**src/rtl/bcd_stopwatch_counter_if.sv**
```systemverilog
// Control and display-digit bundle of the two-digit BCD stopwatch.
// The master drives the controls and reads the digits; the counter is the slave.
interface bcd_stopwatch_counter_if;
    logic       start_stop;
    logic       clr;
    logic       up_dn;
    logic       load;
    logic [3:0] load_ones;
    logic [3:0] load_tens;
    logic [3:0] ones;
    logic [3:0] tens;
    logic       running;
    logic       wrap;

    modport master (
        output start_stop, clr, up_dn, load, load_ones, load_tens,
        input  ones, tens, running, wrap
    );

    modport slave (
        input  start_stop, clr, up_dn, load, load_ones, load_tens,
        output ones, tens, running, wrap
    );
endinterface

```
**src/rtl/bcd_stopwatch_counter.sv**
```systemverilog
// Two-digit BCD up/down stopwatch with a run/hold toggle button, clear and parallel load.
// All digit/status outputs come straight from flops.
module bcd_stopwatch_counter #(
    parameter int TICK_DIV = 100_000_000
) (
    input  logic                    clk,
    input  logic                    rst,
    bcd_stopwatch_counter_if.slave  bus,
    output logic [1:0]              dbg_state
);
    localparam int PW = (TICK_DIV > 1) ? $clog2(TICK_DIV) : 1;
    localparam logic [PW-1:0] PRESC_LAST = PW'(TICK_DIV - 1);

    typedef enum logic [1:0] {
        IDLE = 2'd0,
        RUN  = 2'd1,
        HOLD = 2'd2
    } state_t;

    state_t          state, state_n;
    logic            ss_q;
    logic [PW-1:0]   presc, presc_n;
    logic [3:0]      ones_r, ones_n;
    logic [3:0]      tens_r, tens_n;
    logic            wrap_r, wrap_n;
    logic            running_r;
    logic            ss_edge;
    logic            tick;

    function automatic logic [3:0] clamp9(input logic [3:0] d);
        return (d > 4'd9) ? 4'd9 : d;
    endfunction

    assign ss_edge = bus.start_stop & ~ss_q;
    assign tick    = (state == RUN) && (presc == PRESC_LAST);

    // One decision per cycle: clr > load (outside RUN) > button edge > tick.
    always_comb begin
        state_n = state;
        presc_n = presc;
        ones_n  = ones_r;
        tens_n  = tens_r;
        wrap_n  = 1'b0;
        if (bus.clr) begin
            state_n = IDLE;
            presc_n = '0;
            ones_n  = 4'd0;
            tens_n  = 4'd0;
        end else if (bus.load && (state != RUN)) begin
            state_n = HOLD;
            presc_n = '0;
            ones_n  = clamp9(bus.load_ones);
            tens_n  = clamp9(bus.load_tens);
        end else if (ss_edge) begin
            presc_n = '0;
            case (state)
                IDLE, HOLD: state_n = RUN;
                RUN:        state_n = HOLD;
                default:    state_n = IDLE;
            endcase
        end else if (state == RUN) begin
            if (tick) begin
                presc_n = '0;
                if (bus.up_dn) begin
                    if (ones_r < 4'd9) begin
                        ones_n = ones_r + 4'd1;
                    end else begin
                        ones_n = 4'd0;
                        if (tens_r < 4'd9) begin
                            tens_n = tens_r + 4'd1;
                        end else begin
                            tens_n = 4'd0;
                            wrap_n = 1'b1;
                        end
                    end
                end else begin
                    if (ones_r > 4'd0) begin
                        ones_n = ones_r - 4'd1;
                    end else begin
                        ones_n = 4'd9;
                        if (tens_r > 4'd0) begin
                            tens_n = tens_r - 4'd1;
                        end else begin
                            tens_n = 4'd9;
                            wrap_n = 1'b1;
                        end
                    end
                end
            end else begin
                presc_n = presc + PW'(1);
            end
        end else begin
            presc_n = '0;
        end
    end

    // ss_q resets high so a button held through reset is not seen as a press.
    always_ff @(posedge clk) begin
        if (rst) begin
            state     <= IDLE;
            ss_q      <= 1'b1;
            presc     <= '0;
            ones_r    <= 4'd0;
            tens_r    <= 4'd0;
            wrap_r    <= 1'b0;
            running_r <= 1'b0;
        end else begin
            state     <= state_n;
            ss_q      <= bus.start_stop;
            presc     <= presc_n;
            ones_r    <= ones_n;
            tens_r    <= tens_n;
            wrap_r    <= wrap_n;
            running_r <= (state_n == RUN);
        end
    end

    assign bus.ones    = ones_r;
    assign bus.tens    = tens_r;
    assign bus.wrap    = wrap_r;
    assign bus.running = running_r;
    assign dbg_state   = state;
endmodule

```
**src/flat_wrapper.sv**
```systemverilog
// flat-port wrapper written by rule: the top's interface ports become plain ports
module bcd_stopwatch_counter_flat 
#(
    parameter int TICK_DIV = 100_000_000
)
  (clk, rst, dbg_state, bus_start_stop, bus_clr, bus_up_dn, bus_load, bus_load_ones, bus_load_tens, bus_ones, bus_tens, bus_running, bus_wrap);
  bcd_stopwatch_counter_if bus_i ();
  input  logic clk;
  input  logic rst;
  output logic [1:0] dbg_state;
  input wire logic [$bits(bus_i.start_stop)-1:0] bus_start_stop;
  input wire logic [$bits(bus_i.clr)-1:0] bus_clr;
  input wire logic [$bits(bus_i.up_dn)-1:0] bus_up_dn;
  input wire logic [$bits(bus_i.load)-1:0] bus_load;
  input wire logic [$bits(bus_i.load_ones)-1:0] bus_load_ones;
  input wire logic [$bits(bus_i.load_tens)-1:0] bus_load_tens;
  output wire logic [$bits(bus_i.ones)-1:0] bus_ones;
  output wire logic [$bits(bus_i.tens)-1:0] bus_tens;
  output wire logic [$bits(bus_i.running)-1:0] bus_running;
  output wire logic [$bits(bus_i.wrap)-1:0] bus_wrap;
  assign bus_i.start_stop = bus_start_stop;
  assign bus_i.clr = bus_clr;
  assign bus_i.up_dn = bus_up_dn;
  assign bus_i.load = bus_load;
  assign bus_i.load_ones = bus_load_ones;
  assign bus_i.load_tens = bus_load_tens;
  assign bus_ones = bus_i.ones;
  assign bus_tens = bus_i.tens;
  assign bus_running = bus_i.running;
  assign bus_wrap = bus_i.wrap;
  bcd_stopwatch_counter #(.TICK_DIV(TICK_DIV)) u_core (.clk(clk), .rst(rst), .bus(bus_i), .dbg_state(dbg_state));
endmodule
```
**config.mk**
```make
export PLATFORM = ihp-sg13g2
export DESIGN_NAME = bcd_stopwatch_counter_flat
export DESIGN_NICKNAME = d
export VERILOG_FILES = /design/src/rtl/bcd_stopwatch_counter_if.sv /design/src/rtl/bcd_stopwatch_counter.sv /design/src/flat_wrapper.sv
export SDC_FILE = /design/constraint.sdc
export NUM_CORES = 1
export LEC_CHECK = 0
export ABC_AREA = 1
export ABC_CLOCK_PERIOD_IN_PS = 4750
export BUFFER_PORTS_ARGS = -buffer_cell sg13g2_buf_2
export CORE_UTILIZATION = 40
export CTS_CLUSTER_SIZE = 6
export DETAILED_ROUTE_END_ITERATION = 8
export GPL_ROUTABILITY_DRIVEN = 0
export GPL_TIMING_DRIVEN = 0
export MAX_ROUTING_LAYER = Metal4
export PLACE_DENSITY = 0.66
export SLEW_MARGIN = 20
export SYNTH_ARGS = -nofsm -noshare
export SYNTH_HDL_FRONTEND = slang
export SYNTH_SLANG_ARGS = --single-unit
```
**constraint.sdc**
```tcl
create_clock -name clk -period 4.75 [get_ports clk]
set_clock_uncertainty 0.1 [all_clocks]
set_input_delay 0.475 -clock clk [delete_from_list [all_inputs] [get_ports clk]]
set_output_delay 0.475 -clock clk [all_outputs]
set_load 0.01 [all_outputs]
```
**ihp-sg13g2_excerpts/config.mk**
```make
# Some lines of ihp-sg13g2/config.mk
# The design's config.mk overrides what is set with ?=.
export DONT_USE_CELLS += \
sg13g2_lgcp_1 \
sg13g2_sighold \
sg13g2_slgcp_1 \
sg13g2_dfrbp_2
export CORE_MARGIN ?= 17.5
export PLACE_DENSITY ?= 0.65
export MIN_ROUTING_LAYER    ?= Metal2
export MAX_ROUTING_LAYER    ?= Metal5
```
**ihp-sg13g2_excerpts/tech.lef**
```lef
# Some lines of ihp-sg13g2/lef/sg13g2_tech.lef
LAYER Metal2
  TYPE ROUTING ;
  DIRECTION VERTICAL ;
  PITCH 0.48 ;
  WIDTH 0.20 ;
END Metal2
LAYER Metal3
  TYPE ROUTING ;
  DIRECTION HORIZONTAL ;
  PITCH 0.42 ;
  WIDTH 0.20 ;
END Metal3
LAYER Metal4
  TYPE ROUTING ;
  DIRECTION VERTICAL ;
  PITCH 0.48 ;
  WIDTH 0.20 ;
END Metal4
LAYER Metal5
  TYPE ROUTING ;
  DIRECTION HORIZONTAL ;
  PITCH 0.42 ;
  WIDTH 0.20 ;
END Metal5
# Some lines of ihp-sg13g2/lef/sg13g2_stdcell.lef
SITE CoreSite
  CLASS CORE ;
  SIZE 0.48 BY 3.78 ;
END CoreSite
```
**ihp-sg13g2_excerpts/setRC.tcl**
```tcl
# Some lines of ihp-sg13g2/setRC.tcl
# Resistance in kohm and capacitance in pF, per um of wire. Final timing uses extracted values instead.
set_layer_rc -layer Metal2 -resistance 2.53519E-03 -capacitance 1.69121E-04
set_layer_rc -layer Metal3 -resistance 1.54329E-03 -capacitance 1.82832E-04
set_layer_rc -layer Metal4 -resistance 6.31424E-04 -capacitance 1.66454E-04
set_layer_rc -layer Metal5 -resistance 6.84051E-04 -capacitance 8.57431E-05
set_wire_rc -signal -resistance 2.07259E-03 -capacitance 1.73072E-04
set_wire_rc -clock -resistance 2.48603E-03 -capacitance 1.44812E-04
```
**ihp-sg13g2_excerpts/cells.lib**
```liberty
/* Excerpt of the cell library that the flow read, with its values unchanged. It holds, for a
   selection of cell families, the type with the most total area after synthesis (run 1). Some cells
   of the worst setup path after layout (run 1) are included. Some of that path's arcs have their
   delay table, with only the index points near the path's slews and loads. The other tables are
   samples, cut to their first index points. Everything else is left out. */
/* ihp-sg13g2/lib/sg13g2_stdcell_typ_1p20V_25C.lib */
library (sg13g2_stdcell_typ_1p20V_25C) {
  delay_model : table_lookup;
  capacitive_load_unit (1,pf);
  leakage_power_unit : "1pW";
  time_unit : "1ns";
  voltage_unit : "1V";
  nom_temperature : 25;
  nom_voltage : 1.2;
  operating_conditions (sg13g2_stdcell_typ_1p20V_25C) {
    process : 1;
    temperature : 25;
    voltage : 1.2;
  }
  lu_table_template (TIMING_DELAY_7x7ds1) {
    variable_1 : input_net_transition;
    variable_2 : total_output_net_capacitance;
  }
  power_lut_template (passive_POWER_7x1ds1) {
    variable_1 : input_transition_time;
  }
  cell (sg13g2_buf_1) {
    area : 7.2576;
    pin (X) {
      direction : "output";
      function : "A";
      max_capacitance : 0.3;
      timing () {
        related_pin : "A";
        timing_sense : positive_unate;
        timing_type : combinational;
        cell_rise (TIMING_DELAY_7x7ds1) {
          index_1 ("0.0966, 0.174");
          index_2 ("0.0234, 0.039, 0.0648");
          values ( \
            "0.149228, 0.192875, 0.26469", \
            "0.170779, 0.214343, 0.286279" \
          );
        }
      }
    }
    pin (A) {
      direction : "input";
      capacitance : 0.00226339;
    }
  }
  cell (sg13g2_dfrbpq_1) {
    area : 48.9888;
    cell_leakage_power : 510.516;
    pin (Q) {
      direction : "output";
      function : "IQ";
      max_capacitance : 0.3;
    }
    pin (CLK) {
      direction : "input";
      capacitance : 0.00276968;
      internal_power () {
        rise_power (passive_POWER_7x1ds1) {
          index_1 ("0.0186, 0.0966, 0.174");
          values ( \
            "0.0110468, 0.0106605, 0.0106869" \
          );
        }
      }
    }
    pin (D) {
      direction : "input";
      capacitance : 0.00141962;
    }
    pin (RESET_B) {
      direction : "input";
      capacitance : 0.00508666;
    }
    ff (IQ,IQN) {
      clear : "RESET_B'";
      clocked_on : "CLK";
      next_state : "D";
    }
  }
  cell (sg13g2_inv_1) {
    area : 5.4432;
    cell_leakage_power : 63.0032;
    pin (Y) {
      direction : "output";
      function : "!(A)";
      max_capacitance : 0.3;
      timing () {
        related_pin : "A";
        timing_sense : negative_unate;
        timing_type : combinational;
        cell_fall (TIMING_DELAY_7x7ds1) {
          index_1 ("0.0966, 0.174, 0.3294");
          index_2 ("0.001, 0.0234, 0.039, 0.0648");
          values ( \
            "0.0396842, 0.11785, 0.155482, 0.21366", \
            "0.0504068, 0.151895, 0.196172, 0.259858", \
            "0.0639681, 0.20284, 0.259958, 0.33725" \
          );
        }
      }
    }
    pin (A) {
      direction : "input";
      capacitance : 0.00286745;
    }
  }
  cell (sg13g2_nand2_1) {
    area : 7.2576;
    cell_leakage_power : 81.2456;
    pin (Y) {
      direction : "output";
      function : "!(A*B)";
      max_capacitance : 0.3;
    }
    pin (A) {
      direction : "input";
      capacitance : 0.00288593;
    }
    pin (B) {
      direction : "input";
      capacitance : 0.00297812;
    }
  }
  cell (sg13g2_nor2_1) {
    area : 7.2576;
    cell_leakage_power : 82.9235;
    pin (Y) {
      direction : "output";
      function : "!(A+B)";
      max_capacitance : 0.3;
      timing () {
        related_pin : "B";
        timing_sense : negative_unate;
        timing_type : combinational;
        cell_rise (TIMING_DELAY_7x7ds1) {
          index_1 ("0.0186, 0.0966");
          index_2 ("0.0234, 0.039");
          values ( \
            "0.167884, 0.257977", \
            "0.203188, 0.293381" \
          );
        }
      }
    }
    pin (A) {
      direction : "input";
      capacitance : 0.00304068;
    }
    pin (B) {
      direction : "input";
      capacitance : 0.00291906;
    }
  }
  cell (sg13g2_nor3_1) {
    area : 9.072;
    pin (Y) {
      direction : "output";
      function : "!(A+B+C)";
      max_capacitance : 0.3;
      timing () {
        related_pin : "C";
        timing_sense : negative_unate;
        timing_type : combinational;
        cell_rise (TIMING_DELAY_7x7ds1) {
          index_1 ("0.0966, 0.174");
          index_2 ("0.001, 0.0234, 0.039");
          values ( \
            "0.079928, 0.28532, 0.42247", \
            "0.0963977, 0.315647, 0.452484" \
          );
        }
      }
    }
    pin (A) {
      direction : "input";
      capacitance : 0.00301098;
    }
    pin (B) {
      direction : "input";
      capacitance : 0.00302226;
    }
    pin (C) {
      direction : "input";
      capacitance : 0.00289876;
    }
  }
  cell (sg13g2_o21ai_1) {
    area : 9.072;
    cell_leakage_power : 126.64;
    pin (Y) {
      direction : "output";
      function : "!((A1+A2)*B1)";
      max_capacitance : 0.3;
    }
    pin (A1) {
      direction : "input";
      capacitance : 0.00337155;
    }
    pin (A2) {
      direction : "input";
      capacitance : 0.0033406;
    }
    pin (B1) {
      direction : "input";
      capacitance : 0.00320963;
    }
  }
}
```
# [After elaboration in Yosys (flattened, before gate mapping)]
# Cells that the tools add are included.
# Widths: inputs -> output; s select.
[totals] out_inout_bits=12 input_bits=14 word_cells=68 reg_bits=40
[op_classes] n_bitwise=4 magnitude_cmp=6 add_sub_neg=5 n_reduce_logical=11 n_eq_ne=8 mux=27
[ops] op="$mux 4" count=18
[ops] op="$add 27x1->27 const B" count=1
[ops] op="$eq 27x27->1 const B" count=1
[ops] op="$reduce_or 6->1" count=2
[ops] op="$add 4x1->4 const B" count=2
[ops] op="$gt 4x1->1 const B" count=2
[ops] op="$gt 4x4->1 const B" count=2
[ops] op="$lt 4x4->1 const B" count=2
[ops] op="$sub 4x1->4 const B" count=2
[ops] op="$mux 2" count=3
[ops] op="$ne 3x2->1 const B" count=2
[ops] op="$mux 1" count=5
[ops] op="$reduce_and 5->1" count=1
[ops] op="$eq 2x1->1 const B" count=2
[ops] op="$pmux 2 s2" count=1
[ops] op="$reduce_bool 2->1" count=2
[ops] op="$reduce_or 2->1" count=2
[ops] op="$not 1->1" count=3
[ops] op="$reduce_and 3->1" count=1
[ops] op="$eq 2x2->1 const B" count=1
[ops] op="$logic_and 1x1->1" count=2
[ops] op="$logic_not 2->1" count=1
[ops] op="$ne 2x1->1 const B" count=1
[ops] op="$ne 2x2->1 const B" count=1
[ops] op="$and 1x1->1" count=1

# [Logic depth before layout (Yosys ltp)]
# Gate-level depths: netlist (run 1).
[depth] depth_word=8 ltp_mapped=13 ltp_nobuf=13

# [Worst setup path before layout (run 1)]
# No wires, ideal clock.
[synth_path] kind="input to register" startpoint="input port bus_clr" endpoint="register u_core.presc[10]" required_ns=4.520 slack_ns=3.075 t_arrival_ns=1.445 setup_time_ns=0.130 n_path_buf=1 stages=8 path_cell_list="nor2_1 > inv_1 > nor3_1 > inv_1 > nor2_1 > inv_2 > buf_2 > nor3_1"
[synth_via] elab_chain_len=1
[synth_lines] element="from (decl)" line_no="flat_wrapper.sv:12" source="input wire logic [$bits(bus_i.clr)-1:0] bus_clr;"
[synth_lines] element="$reduce_or 6->1 (no source line)"
[synth_lines] element="to (signal assigned)" line_no="bcd_stopwatch_counter.sv:110" source="presc <= presc_n;"
[synth_lines] element="to (decl)" line_no="bcd_stopwatch_counter.sv:22" source="logic [PW-1:0] presc, presc_n;"
# Every way passes these cells.
# A chain may end at the register's enable or synchronous reset.

# [Worst setup path after layout (run 1)]
[layout_path] startpoint="input port rst" endpoint="register u_core.presc[5]"
[layout_via] elab_chain_len=1
[layout_lines] element="from (decl)" line_no="flat_wrapper.sv:9" source="input logic rst;"
[layout_lines] element="$reduce_or 6->1 (no source line)"
# Every way passes these cells.

# [Cells and area after synthesis (run 1), for the excerpt's cell types]
[synth_cells_by_type] cell_type="dfrbpq_1" count=40 area_um2=1959.6
[synth_cells_by_type] cell_type="nor2_1" count=41 area_um2=297.6
[synth_cells_by_type] cell_type="nor3_1" count=32 area_um2=290.3
[synth_cells_by_type] cell_type="inv_1" count=50 area_um2=272.2
[synth_cells_by_type] cell_type="nand2_1" count=29 area_um2=210.5
[synth_cells_by_type] cell_type="o21ai_1" count=23 area_um2=208.7
[synth_cells_by_type] cell_type="other types (15)" count=66 area_um2=683.8
[synth_cells_by_type] cell_type="total" count=281 area_um2=3922.5

# [Slew, load and delay along the final worst setup path (run 1)]
# Extracted parasitics: loads include the wires, and delays are computed at the effective capacitance, not at the whole load.
[layout_path_start] kind="input to register" input_arrival_ns=0.4750
[layout_path_arcs] cell_type="buf_2" pins="A to X" edge_in_out="fall to fall" input_wire_delay_ns=0.0001 input_transition_ns=0.0002 fanout=5 output_load_pF=0.0177 cell_delay_ns=0.0748 out_arrival_ns=0.5499
[layout_path_arcs] cell_type="nor2_1" pins="B to Y" edge_in_out="fall to rise" input_wire_delay_ns=0.0001 input_transition_ns=0.0384 fanout=5 output_load_pF=0.0318 cell_delay_ns=0.2247 out_arrival_ns=0.7747
[layout_path_arcs] cell_type="inv_1" pins="A to Y" edge_in_out="rise to fall" input_wire_delay_ns=0.0009 input_transition_ns=0.2715 fanout=6 output_load_pF=0.0285 cell_delay_ns=0.2008 out_arrival_ns=0.9763
[layout_path_arcs] cell_type="nor3_1" pins="B to Y" edge_in_out="fall to rise" input_wire_delay_ns=0.0004 input_transition_ns=0.1437 fanout=1 output_load_pF=0.0044 cell_delay_ns=0.1381 out_arrival_ns=1.1148
[layout_path_arcs] cell_type="inv_1" pins="A to Y" edge_in_out="rise to fall" input_wire_delay_ns=0.0000 input_transition_ns=0.1044 fanout=3 output_load_pF=0.0131 cell_delay_ns=0.0840 out_arrival_ns=1.1989
[layout_path_arcs] cell_type="nor2_1" pins="A to Y" edge_in_out="fall to rise" input_wire_delay_ns=0.0001 input_transition_ns=0.0625 fanout=3 output_load_pF=0.0160 cell_delay_ns=0.1458 out_arrival_ns=1.3448
[layout_path_arcs] cell_type="buf_1" pins="A to X" edge_in_out="rise to rise" input_wire_delay_ns=0.0001 input_transition_ns=0.1495 fanout=8 output_load_pF=0.0432 cell_delay_ns=0.2187 out_arrival_ns=1.5637
[layout_path_arcs] cell_type="inv_2" pins="A to Y" edge_in_out="rise to fall" input_wire_delay_ns=0.0001 input_transition_ns=0.1810 fanout=7 output_load_pF=0.0362 cell_delay_ns=0.1277 out_arrival_ns=1.6914
[layout_path_arcs] cell_type="buf_2" pins="A to X" edge_in_out="fall to fall" input_wire_delay_ns=0.0003 input_transition_ns=0.1018 fanout=3 output_load_pF=0.0153 cell_delay_ns=0.1185 out_arrival_ns=1.8102
[layout_path_arcs] cell_type="buf_1" pins="A to X" edge_in_out="fall to fall" input_wire_delay_ns=0.0002 input_transition_ns=0.0375 fanout=8 output_load_pF=0.0360 cell_delay_ns=0.1440 out_arrival_ns=1.9544
[layout_path_arcs] cell_type="nor3_1" pins="C to Y" edge_in_out="fall to rise" input_wire_delay_ns=0.0008 input_transition_ns=0.1169 fanout=1 output_load_pF=0.0034 cell_delay_ns=0.1062 out_arrival_ns=2.0615
[layout_capture] t_arrival_ns=2.0615 required_ns=4.7409 slack_ns=2.6794

==> impl_metrics.sql, run 1 <==
INSERT INTO impl_metrics (metric_group, metric, value, unit) VALUES
('clock_network', 'ctsHtreeMaxLevel', '3', ''),
('power', 'p_switching', '0.0000981', 'W'),
('worst_setup_path', 'crit_arrival', '2.06', 'ns'),
('clock_network', 'clock-root-buffer', 'buf_4', ''),
('global_routing', 'globalRouteTotalUtil', '7.68', '%'),
('clock_network', 'cts_setup_buffers', '0', ''),
('power', 'comb_power_share', '5.7', '%'),
('final_layout', 'regArea', '1960', 'µm²'),
('yosys', 'post_synth_cell_types', '21', ''),
('yosys', 'netlist_area', '3920', 'µm²'),
('outcome', 'result_of_the_run', 'finished clean', ''),
('worst_setup_path', 'worst_setup_path_end_kind', 'register', ''),
('timing', 'final.period_utilization', '43.6', '%'),
('worst_setup_path', 'critical_path.cell_chain', 'buf_2, nor2_1, inv_1, nor3_1, inv_1, nor2_1, buf_1, inv_2, buf_2, buf_1, nor3_1', ''),
('yosys', 'postSynthCellCount', '281', ''),
('worst_setup_path', 'slowest_cell_delay_on_critical_path', '0.22', 'ns'),
('die', 'die_width', '134', 'µm'),
('die', 'fp.dieH', '134', 'µm'),
('timing', 'worst_pin_slew', '0.292', 'ns'),
('clock_network', 'numCtsBuffers', '9', ''),
('clock_network', 'cts_hold_buf', '0', ''),
('die', 'core_area', '9300', 'µm²'),
('power', 'switching_share', '15.3', '%'),
('global_routing', 'grt_overflow', '0', ''),
('power', 'power.density_cell_area', '139', 'nW/µm²'),
('timing', 'rsz0062_at_grt', 'false', ''),
('routing', 'drt_first_pass_iters', '4', ''),
('clock_network', 'ctsResizeCount', '0', ''),
('worst_setup_path', 'crit_path_start_kind', 'input port', ''),
('place', 'detailedPlacementHpwl', '5110', 'µm'),
('timing', 'tns', '0', 'ns'),
('routing', 'wl_per_cell', '17.8', 'µm'),
('die', 'tap_cells', '0', ''),
('worst_setup_path', 'crit_required', '4.74', 'ns'),
('min_path', 'hold_path.class', 'reg -> reg', ''),
('global_routing', 'grt_start_max_net_pins', '9', ''),
('die', 'fp-row-count', '25', ''),
('timing', 'pins_over_their_fanout_limit', '0', ''),
('final_layout', 'final_nets', '373', ''),
('yosys', 'yosys_most_used_dff', 'dfrbpq_1', ''),
('yosys', 'synth.top_cells.by_count', '50 x inv_1, 41 x nor2_1, 40 x dfrbpq_1, 32 x nor3_1, 29 x nand2_1', ''),
('routing', 'detailedRoute.firstIterationViolations', '79', ''),
('power', 'power.share.clock', '22.2', '%'),
('timing', 'period_minus_slack', '2.07', 'ns'),
('die', 'ports', '26', ''),
('routing', 'viasPerCell', '5.44', ''),
('die', 'initial_utilization', '42.2', '%'),
('global_routing', 'grt_pass1_vias', '2096', ''),
('yosys', 'synth_area_leaders', 'dfrbpq_1 50%, nor2_1 7.6%, nor3_1 7.4%, inv_1 6.9%, nand2_1 5.4%', ''),
('final_layout', 'fillCellCount', '573', ''),
('worst_setup_path', 'critPathSlowestCell', 'nor2_1', ''),
('final_layout', 'area_delta_synth_final', '16.9', '%'),
('final_layout', 'drive_above_1_share', '11.5', '%'),
('final_layout', 'multi_input_logic_area', '1670', 'µm²'),
('routing', 'route.vias.total', '1941', ''),
('yosys', 'ys_seq_elements', '40', ''),
('power', 'power.static_leakage', '304', 'nW'),
('power', 'seqPwrFrac', '72.1', '%'),
('clock_network', 'cts_buffer_depth', '2', ''),
('power', 'power.internal', '0.000541', 'W'),
('yosys', 'netlist.top_cell.by_area', 'dfrbpq_1', ''),
('clock_network', 'path_clk_slew', '0.04', 'ns'),
('worst_setup_path', 'path_delay_family', 'buffers and inverters', ''),
('yosys', 'seq_total_area_yosys', '50.0', '%'),
('timing', 'report.final.hold_viol_count', '0', ''),
('yosys', 'post-synth-top-count-cell', 'inv_1', ''),
('routing', 'detail-route-antenna-nets', '0', ''),
('timing', 'holdWs', '0.187', 'ns'),
('routing', 'postRouteWirelength', '6350', 'µm'),
('clock_network', 'cts_tree', 'built', ''),
('final_layout', 'antenna-diode-count', '0', '');
-- cell type report --
class	instances	share of cell area (%)
sequential	40	42.7
tie	40	6.33
timing repair buffer	28	5.42
inverter	51	6.09
clock buffer	9	2.85
buffer	1	0.198
multi-input combinational	188	36.4
-- worst paths after layout --
| path | start | cells after the start | endpoint |
|---|---|---|---|
| max | rst | 11 | u_core.presc[5]$_SDFF_PP0_ |
| min reg2reg | u_core.presc[0]$_SDFF_PP0_ | 1 | u_core.presc[0]$_SDFF_PP0_ |
| max reg2reg | u_core.presc[2]$_SDFF_PP0_ | 10 | u_core.presc[11]$_SDFF_PP0_ |
| min | u_core.presc[0]$_SDFF_PP0_ | 1 | u_core.presc[0]$_SDFF_PP0_ |
-- metal layers --
layer / GRT usage, % / vias to the layer above / wire [µm]
Metal5: - / - / 0
Metal4: 0 / 0 / 109
Metal3: 8.89 / 32 / 2820
Metal2: 13.8 / 833 / 3430
Metal1: - / 1076 / -
-- placed cells by master (no fill, tap or decap) --
cell type	instances
nand2_1	29
nor2b_1	6
inv_2	1
a221oi_1	1
buf_2	26
o21ai_1	23
a21oi_1	20
nor3_1	32
a22oi_1	7
dfrbpq_1	40
nand3_1	7
nor3_2	4
nor2b_2	1
inv_1	50
buf_1	3
buf_4	9
nand3b_1	2
nand2b_1	2
xnor2_1	2
nor2_1	41
nand4_1	9
nor4_1	2
tiehi	40
-- state kept, by name (all words and copies together), names as in the netlist --
| signal | cells |
|---|---|
| u_core.bus.ones | 4 |
| u_core.bus.running | 1 |
| u_core.bus.tens | 4 |
| u_core.bus.wrap | 1 |
| u_core.dbg_state | 2 |
| u_core.presc | 27 |
| u_core.ss_q | 1 |
-- power by group through the flow --
| stage | Clock, W | Combinational, W | Sequential (W) |
|---|---|---|---|
| 2_1_floorplan | 0 | 0.0000225 | 0.000467 |
| 3_3_place_gp | 0 | 0.0000345 | 0.000467 |
| 3_5_place_dp | 0 | 0.0000359 | 0.000467 |
| 4_1_cts | 0.000149 | 0.0000361 | 0.000461 |
| 5_1_grt | 0.000160 | 0.0000418 | 0.000461 |
| 6_report | 0.000142 | 0.0000364 | 0.000461 |
-- per-stage QoR --
step | instances | utilization (%) | cell area (µm²) | setup slack, ns
4_1_cts | 357 | 49.3 | 4580 | 2.61
2_1_floorplan | 320 | - | 4210 | 3.07
6_report | 357 | 49.3 | 4580 | 2.68
3_5_place_dp | 348 | 47.9 | 4450 | 2.37
3_3_place_gp | 345 | 47.7 | 4430 | 2.49
5_1_grt | 357 | 49.3 | 4580 | 2.43
-- cell families (layout without fill, tap and decap cells) --
| kind of cell | after synthesis | after routing | synth area share (%) |
|---|---|---|---|
| AND/OR/NAND/NOR | 135 | 135 | 29.5 |
| buffers and inverters | 52 | 89 | 7.35 |
| AO/OA/AOI/OAI | 51 | 51 | 12.3 |
| flip-flops | 40 | 40 | 50.0 |
| XOR/XNOR | 2 | 2 | 0.740 |
| other | 1 | 40 | 0.185 |
Power figures use the tool's default switching activity.
==> inputs of run 2 (changes only) <==
ABC_CLOCK_PERIOD_IN_PS = 1700   (was 4750)
PLACE_DENSITY = 0.68   (was 0.66)
clock period = 1.7 ns   (was 4.75 ns; I/O delays follow)
==> run 2 against run 1 <==
Against the previous run: the run now ends with setup timing unresolved; via count up 3.7%; worst setup slack got worse by 2.7 ns; critical path depth stayed put; wire length grew 3.6%; hold slack lost 0.17 ns; sequential share of layout area fell by 2.6 points; final cell count increased by 7.0%; first-iteration DRC count rose by 35%; register-to-register slack got worse by 2.8 ns; core utilization up 3.3 points; final area increased by 6.7%; die area is the same; critical path type is now reg -> reg; largest power group unchanged.
==> impl_metrics.sql, run 2 (synthesis gave the netlist of run 1 again) <==
INSERT INTO impl_metrics (metric_group, metric, value, unit) VALUES
('outcome', 'result_of_the_run', 'complete, but fails checks', ''),
('flow_run', 'maxCapViolCount', '0', ''),
('routing', 'detail-route-antenna-nets', '0', ''),
('worst_setup_path', 'worstSetupPathDepth', '11', ''),
('timing', 'slew_violations', '0', ''),
('timing', 'clock.fmax', '577', 'MHz'),
('global_routing', 'grt_start_max_net_pins', '9', ''),
('worst_setup_path', 'crit_path_start_kind', 'register', ''),
('final_layout', 'antenna-diode-count', '0', ''),
('timing', 'layout_setup_ws', '-0.0327', 'ns'),
('timing', 'pins_over_their_fanout_limit', '0', ''),
('timing', 'timing.max_slew.rel_slack', '87.2', '%'),
('die', 'fp-row-count', '25', ''),
('die', 'initial_utilization', '42.2', '%'),
('final_layout', 'area_delta_synth_final', '24.7', '%'),
('routing', 'wl_per_cell', '17.2', 'µm'),
('final_layout', 'number_of_standard_cells_in_the_final_layout_excluding_fillers', '382', ''),
('worst_setup_path', 'crit_path_end', 'u_core.presc[22]$_SDFF_PP0_', ''),
('power', 'power.static_leakage', '290', 'nW'),
('place', 'port_buffers', '25', ''),
('power', 'power.density_cell_area', '365', 'nW/µm²'),
('clock_network', 'numCtsBuffers', '9', ''),
('die', 'core_area', '9300', 'µm²'),
('clock_network', 'ctsHtreeMaxLevel', '3', ''),
('global_routing', 'grt_pass1_vias', '1974', ''),
('clock_network', 'path_clk_slew', '0.04', 'ns'),
('worst_setup_path', 'timing.reg2reg.worst_path_depth', '11', ''),
('clock_network', 'clock-root-buffer', 'buf_4', ''),
('final_layout', 'drive_above_1_share', '17.0', '%'),
('final_layout', 'largest_register_ff_count', '27', ''),
('clock_network', 'cts_sink_count', '40', ''),
('place', 'dp_worst_setup_slack', '-0.323', 'ns'),
('die', 'die_width', '134', 'µm'),
('timing', 'rsz0062_at_grt', 'true', ''),
('clock_network', 'worstSkewPairLatency', '0.22', 'ns'),
('worst_setup_path', 'critPathSlowestCell', 'dfrbpq_2', ''),
('power', 'power.internal', '0.00151', 'W'),
('global_routing', 'grt_antenna_before_repair', '0', ''),
('timing', 'worst_pin_slew', '0.321', 'ns'),
('worst_setup_path', 'worstReg2RegEnd', 'u_core.presc[22]$_SDFF_PP0_', ''),
('final_layout', 'layout.cells.most_common', 'inv_1', ''),
('worst_setup_path', 'critical_path.reg2reg.startpoint', 'u_core.presc[0]$_SDFF_PP0_', ''),
('worst_setup_path', 'critPathMaxFanout', '4', ''),
('power', 'switching_share', '15.1', '%'),
('power', 'seqPwrFrac', '72.3', '%'),
('final_layout', 'final_area', '4890', 'µm²'),
('final_layout', 'registers.top_by_ff_count', 'u_core.presc', ''),
('timing', 'report.final.hold_viol_count', '0', ''),
('worst_setup_path', 'path_delay_family', 'simple AND/OR/NAND/NOR gates', ''),
('routing', 'viasPerCell', '5.27', ''),
('die', 'tap_cells', '0', ''),
('routing', 'route.vias.total', '2012', ''),
('place', 'detailedPlacementHpwl', '4990', 'µm'),
('outcome', 'violated_checks', 'setup timing', ''),
('worst_setup_path', 'critPathBufInv', '2', ''),
('clock_network', 'cts_buffer_depth', '2', ''),
('final_layout', 'final_nets', '398', ''),
('timing', 'period_minus_slack', '1.73', 'ns'),
('place', 'post_dp_cell_area', '4450', 'µm²'),
('power', 'worst_ir_drop_vdd', '2.55', 'mV'),
('worst_setup_path', 'critical_path.cell_chain', 'nand2_2, nor3_2, nand4_1, nor3_2, nand4_1, nor3_2, nand3_1, buf_2, buf_1, o21ai_1, a21oi_1', ''),
('routing', 'drc', '0', ''),
('power', 'power.share.clock', '22.0', '%'),
('routing', 'postRouteWirelength', '6580', 'µm'),
('power', 'p_switching', '0.000270', 'W'),
('die', 'fp.dieH', '134', 'µm'),
('routing', 'drt_first_pass_iters', '4', ''),
('worst_setup_path', 'setup.reg_to_reg.worst_slack', '-0.03', 'ns'),
('die', 'ports', '26', ''),
('final_layout', 'finalCoreUtilization', '52.6', '%'),
('final_layout', 'most-common-layout-cells', '48 x inv_1, 40 x nor2_1, 40 x tiehi, 37 x dfrbpq_1, 30 x buf_2', ''),
('worst_setup_path', 'crit_required', '1.71', 'ns'),
('power', 'report.power.total', '0.00178', 'W'),
('global_routing', 'wire_length_of_the_first_global_routing_pass', '11000', 'µm'),
('worst_setup_path', 'worst_path_most_repeated_cell', 'nor3_2', ''),
('worst_setup_path', 'critical_setup_path_kind', 'reg -> reg', ''),
('worst_setup_path', 'worst_setup_path_end_kind', 'register', ''),
('global_routing', 'globalRouteTotalUtil', '7.49', '%'),
('worst_setup_path', 'crit_arrival', '1.74', 'ns'),
('place', 'placedCellCount', '348', ''),
('timing', 'final.period_utilization', '102', '%'),
('clock_network', 'cts_tree', 'built', ''),
('routing', 'detailedRoute.firstIterationViolations', '107', ''),
('worst_setup_path', 'slowest_cell_delay_on_critical_path', '0.21', 'ns'),
('min_path', 'hold_path.class', 'in -> reg', ''),
('global_routing', 'grt_overflow', '0', ''),
('worst_setup_path', 'cp-startpoint', 'u_core.presc[0]$_SDFF_PP0_', ''),
('timing', 'setup_viol', '4', ''),
('power', 'comb_power_share', '5.7', '%'),
('die', 'die-area', '18000', 'µm²');
[run 2: changes by cell type in the layout (fill, tap and decap cells not counted), moves of 3 or more]
cell / before / now
nand2_1: 29 / 23
buf_1: 3 / 21
nor3_2: 4 / 7
dfrbpq_2: 0 / 3
dfrbpq_1: 40 / 37
nor3_1: 32 / 29
nand2_2: 0 / 6
buf_2: 26 / 30
[run 2: metrics by stage]
stage / TNS, ns / hold WS (ns)
2_1_floorplan: 0 / 0.123
3_3_place_gp: -3.90 / 0.179
3_5_place_dp: -4.03 / 0.187
4_1_cts: 0 / 0.00984
5_1_grt: -1.17 / 0.00299
6_report: -0.0706 / 0.0201
[run 2: final cells by class]
class / instances / area (µm²)
Fill cell: 552 / 4410
Sequential cell: 40 / 1970
Multi-Input combinational cell: 188 / 1740
Timing Repair Buffer: 53 / 470
Inverter: 51 / 290
Tie cell: 40 / 290
Clock buffer: 9 / 131
Buffer: 1 / 9.07
[run 2: worst min path at each step]
stage,cells past startpoint,endpoint,start
floorplan,1,u_core.dbg_state[1]$_SDFF_PP0_,rst
detailed placement,2,u_core.presc[22]$_SDFF_PP0_,u_core.presc[22]$_SDFF_PP0_
global placement,1,u_core.presc[0]$_SDFF_PP0_,u_core.presc[0]$_SDFF_PP0_
CTS,2,u_core.ss_q$_SDFF_PP1_,rst
finish,2,u_core.ss_q$_SDFF_PP1_,rst
global route,2,u_core.ss_q$_SDFF_PP1_,rst
[run 2: per-layer routing]
| metal | share of wire, % | track usage (%) | wire length [µm] |
|---|---|---|---|
| Metal4 | 2.7 | 0 | 178 |
| Metal5 | 0 | - | 0 |
| Metal3 | 43 | 8.63 | 2830 |
| Metal2 | 54 | 13.5 | 3570 |
[run 2: power groups by stage]
| stage | clock (W) | sequential, W | combinational [W] |
|---|---|---|---|
| after CTS | 0.000414 | 0.00129 | 0.000101 |
| after floorplan | 0 | 0.00130 | 0.0000629 |
| after detailed placement | 0 | 0.00130 | 0.0000988 |
| after global routing | 0.000453 | 0.00129 | 0.000117 |
| final | 0.000392 | 0.00129 | 0.000102 |
| after global placement | 0 | 0.00130 | 0.0000965 |
[run 2: timing repair]
item	4_1_cts	5_1_grt
pin swaps	6	14
setup buffers	10	14
gates resized for setup	7	20
hold buffers	1	0
cloned	0	0
setup endpoints to repair	28	30
hold endpoints to repair	3	0
==> inputs of run 3 (changes only) <==
ABC_AREA = 0   (was 1)
==> run 3 against run 2 <==
Against the previous run: the run now ends clean; core utilization decreased by 3.3 points; via count increased by 10%; non-clock buffer count increased by 11; critical path depth decreased by 3; final cell count increased by 2.1%; critical endpoint is now u_core.presc[16]$_SDFF_PP0_.
==> impl_metrics.sql, run 3 <==
INSERT INTO impl_metrics (metric_group, metric, value, unit) VALUES
('outcome', 'result_of_the_run', 'finished clean', ''),
('min_path', 'hold_path.class', 'in -> reg', ''),
('yosys', 'synth_compound_gate_area_share', '8.29', '%'),
('clock_network', 'path_clk_slew', '0.04', 'ns'),
('yosys', 'ys_seq_elements', '40', ''),
('final_layout', 'antenna-diode-count', '0', ''),
('yosys', 'post_synth_mux_area_share', '0.403', '%'),
('worst_setup_path', 'worst_setup_path_end_kind', 'register', ''),
('global_routing', 'wire_length_of_the_first_global_routing_pass', '13300', 'µm'),
('timing', 'slew_violations', '0', ''),
('power', 'power.share.clock', '22.3', '%'),
('final_layout', 'multi_input_logic_area', '2320', 'µm²'),
('yosys', 'synth-xor-area-share', '8.70', '%'),
('routing', 'wl_per_cell', '20.4', 'µm'),
('final_layout', 'fillCellCount', '651', ''),
('routing', 'detailroute.wirelength.metal4', '143', 'µm'),
('worst_setup_path', 'worst_path_most_repeated_cell', 'buf_2', ''),
('power', 'power.density_cell_area', '339', 'nW/µm²'),
('routing', 'drt_first_pass_iters', '5', ''),
('place', 'detailedPlacementHpwl', '6150', 'µm'),
('timing', 'worst_pin_slew', '0.307', 'ns'),
('global_routing', 'grt_overflow', '0', ''),
('yosys', 'synth.top_cells.by_count', '40 x dfrbpq_1, 37 x nor2_1, 22 x nand2_1, 19 x xnor2_1', ''),
('worst_setup_path', 'crit_arrival', '1.59', 'ns'),
('clock_network', 'numCtsBuffers', '9', ''),
('clock_network', 'clock-root-buffer', 'buf_4', ''),
('yosys', 'netlist.top_cell.by_area', 'dfrbpq_1', ''),
('die', 'tap_cells', '0', ''),
('routing', 'dr.max_layer_used', 'Metal4', ''),
('flow_run', 'maxCapViolCount', '0', ''),
('worst_setup_path', 'critPathMaxFanout', '8', ''),
('yosys', 'yosys_most_used_dff', 'dfrbpq_1', ''),
('power', 'worst_ir_drop_vdd', '5.61', 'mV'),
('global_routing', 'globalRouteTotalUtil', '8.14', '%'),
('timing', 'rsz0062_at_grt', 'false', ''),
('routing', 'postRouteWirelength', '7940', 'µm'),
('timing', 'holdWs', '0.0280', 'ns'),
('power', 'comb_power_share', '6.5', '%'),
('timing', 'layout_setup_ws', '0.122', 'ns'),
('clock_network', 'cts_buffer_depth', '2', ''),
('yosys', 'yosysTopAreaCellShare', '43.5', '%'),
('power', 'power.internal', '0.00152', 'W'),
('timing', 'timing.max_slew.rel_slack', '87.7', '%'),
('die', 'core_area', '10800', 'µm²'),
('clock_network', 'ctsHtreeMaxLevel', '3', ''),
('die', 'ports', '26', ''),
('yosys', 'synth.avg_cell_area', '15.2', 'µm²'),
('worst_setup_path', 'critical_setup_path_kind', 'reg -> reg', ''),
('worst_setup_path', 'crit_required', '1.71', 'ns'),
('die', 'fp.dieH', '141', 'µm'),
('die', 'die-area', '19900', 'µm²'),
('routing', 'route.vias.total', '2221', ''),
('final_layout', 'final_nets', '406', ''),
('worst_setup_path', 'path_delay_family', 'simple AND/OR/NAND/NOR gates', ''),
('worst_setup_path', 'crit_path_start_kind', 'register', ''),
('clock_network', 'worstSkewPairLatency', '0.23', 'ns'),
('die', 'fp-row-count', '27', ''),
('yosys', 'synth_area_leaders', 'dfrbpq_1 43%, xnor2_1 6.1%, nor2_1 6.0%, nor4_1 3.9%, nand2_1 3.5%', ''),
('final_layout', 'largest_register_ff_count', '27', ''),
('die', 'die_width', '141', 'µm'),
('power', 'seqPwrFrac', '71.2', '%'),
('clock_network', 'cts_sink_count', '40', ''),
('final_layout', 'drive_above_1_share', '12.1', '%'),
('final_layout', 'registers.top_by_ff_count', 'u_core.presc', ''),
('routing', 'detail-route-antenna-nets', '0', ''),
('clock_network', 'cts_tree', 'built', ''),
('timing', 'report.final.hold_viol_count', '0', ''),
('yosys', 'post-synth-top-count-cell', 'dfrbpq_1', ''),
('final_layout', 'most-common-layout-cells', '40 x dfrbpq_1, 40 x tiehi, 37 x nor2_1, 32 x buf_1, 31 x buf_2', ''),
('place', 'port_buffers', '24', ''),
('worst_setup_path', 'slowest_cell_delay_on_critical_path', '0.22', 'ns'),
('worst_setup_path', 'critical_path.cell_chain', 'and4_1, nand4_1, nor4_1, a21o_1, buf_2, buf_2, buf_2, nor2_1', ''),
('timing', 'final.period_utilization', '92.8', '%'),
('yosys', 'yosys_warnings', '1', ''),
('global_routing', 'grt_pass1_vias', '2260', ''),
('worst_setup_path', 'critPathBufInv', '3', ''),
('routing', 'drc', '0', ''),
('final_layout', 'finalCoreUtilization', '49.3', '%'),
('global_routing', 'grt_start_max_net_pins', '9', ''),
('final_layout', 'regArea', '1960', 'µm²'),
('power', 'switching_share', '15.7', '%'),
('die', 'initial_utilization', '41.8', '%'),
('timing', 'pins_over_their_fanout_limit', '0', ''),
('power', 'p_switching', '0.000283', 'W'),
('worst_setup_path', 'critPathSlowestCell', 'dfrbpq_1', ''),
('global_routing', 'grt_antenna_before_repair', '0', ''),
('power', 'power.static_leakage', '358', 'nW'),
('timing', 'clock.fmax', '634', 'MHz'),
('final_layout', 'area_delta_synth_final', '17.9', '%'),
('clock_network', 'cts_hold_buf', '0', ''),
('routing', 'viasPerCell', '5.69', ''),
('yosys', 'post_synth_cell_types', '30', ''),
('routing', 'wl_metal2', '4550', 'µm'),
('yosys', 'seq_total_area_yosys', '43.5', '%'),
('routing', 'metal3_length', '3240', 'µm'),
('timing', 'period_minus_slack', '1.58', 'ns'),
('place', 'dp_worst_setup_slack', '-0.138', 'ns'),
('routing', 'detailedRoute.firstIterationViolations', '119', ''),
('yosys', 'synth_comb_area_leader', 'simple AND/OR/NAND/NOR gates', ''),
('yosys', 'postSynthCellCount', '297', ''),
('timing', 'setup_viol', '0', ''),
('yosys', 'netlist_area', '4510', 'µm²'),
('yosys', 'synth_simple_gate_area_share', '33.7', '%');
[run 3: cell count changes after synthesis, moves of 7 or more]
cell and change:
a21oi_1 -10, nor4_1 +14, o21ai_1 -10, xnor2_1 +17, and2_1 +9, xor2_1 +8, nand2_1 -7, or2_1 +8
buf_1 +15, inv_1 -40, nor3_1 -22, and4_1 +7, nand3_1 +9
[run 3: per-stage QoR]
step	instances	TNS, ns	cell area (µm²)	power, W
6_report	390	0	5310	0.00180
5_1_grt	390	0	5310	0.00187
4_1_cts	387	0	5270	0.00182
3_5_place_dp	376	-1.11	5120	0.00141
3_3_place_gp	360	0	5010	0.00141
2_1_floorplan	336	0	4790	0.00137
[run 3: power by group through the flow]
stage / Combinational [W] / Sequential (W) / Clock (W)
final: 0.000117 / 0.00128 / 0.000403
after floorplan: 0.0000724 / 0.00130 / 0
after global routing: 0.000132 / 0.00128 / 0.000459
after detailed placement: 0.000114 / 0.00130 / 0
after global placement: 0.000107 / 0.00130 / 0
after CTS: 0.000115 / 0.00128 / 0.000422
[run 3: final timing paths]
path	from	end	slack, ns	cells past startpoint
worst min-delay path	bus_start_stop	u_core.ss_q$_SDFF_PP1_	0.03	2
worst max register to register	u_core.presc[22]$_SDFF_PP0_	u_core.presc[16]$_SDFF_PP0_	0.12	8
worst min register to register	u_core.presc[0]$_SDFF_PP0_	u_core.presc[0]$_SDFF_PP0_	0.22	1
worst max-delay path	u_core.presc[22]$_SDFF_PP0_	u_core.presc[16]$_SDFF_PP0_	0.12	8
[run 3: layer usage]
metal   track usage [%]  vias up
Metal5                -        -
Metal2             15.6      980
Metal3             8.63       27
Metal4                0        0
Metal1                -     1214
[run 3: cells by family after synthesis]
group | after synthesis
AOI/OAI and AO/OA | 36
xor gates and xnor gates | 27
buffers and inverters | 30
DFF | 40
muxes | 1
other | 1
and+or+nand+nor | 162
[run 3: cell type report]
class / count / share of cell area (%)
buffer: 20 / 3.45
multi-input combinational: 226 / 43.6
sequential: 40 / 36.9
timing repair buffer: 45 / 7.11
inverter: 10 / 1.02
clock buffer: 9 / 2.46
tie: 40 / 5.47
[run 3: what timing repair did]
item | CTS | global route
gates resized for setup | 0 | 5
hold endpoints to repair | 0 | 0
pin swaps | 2 | 2
cloned | 0 | 0
setup endpoints to repair | 22 | 22
setup buffers | 2 | 3
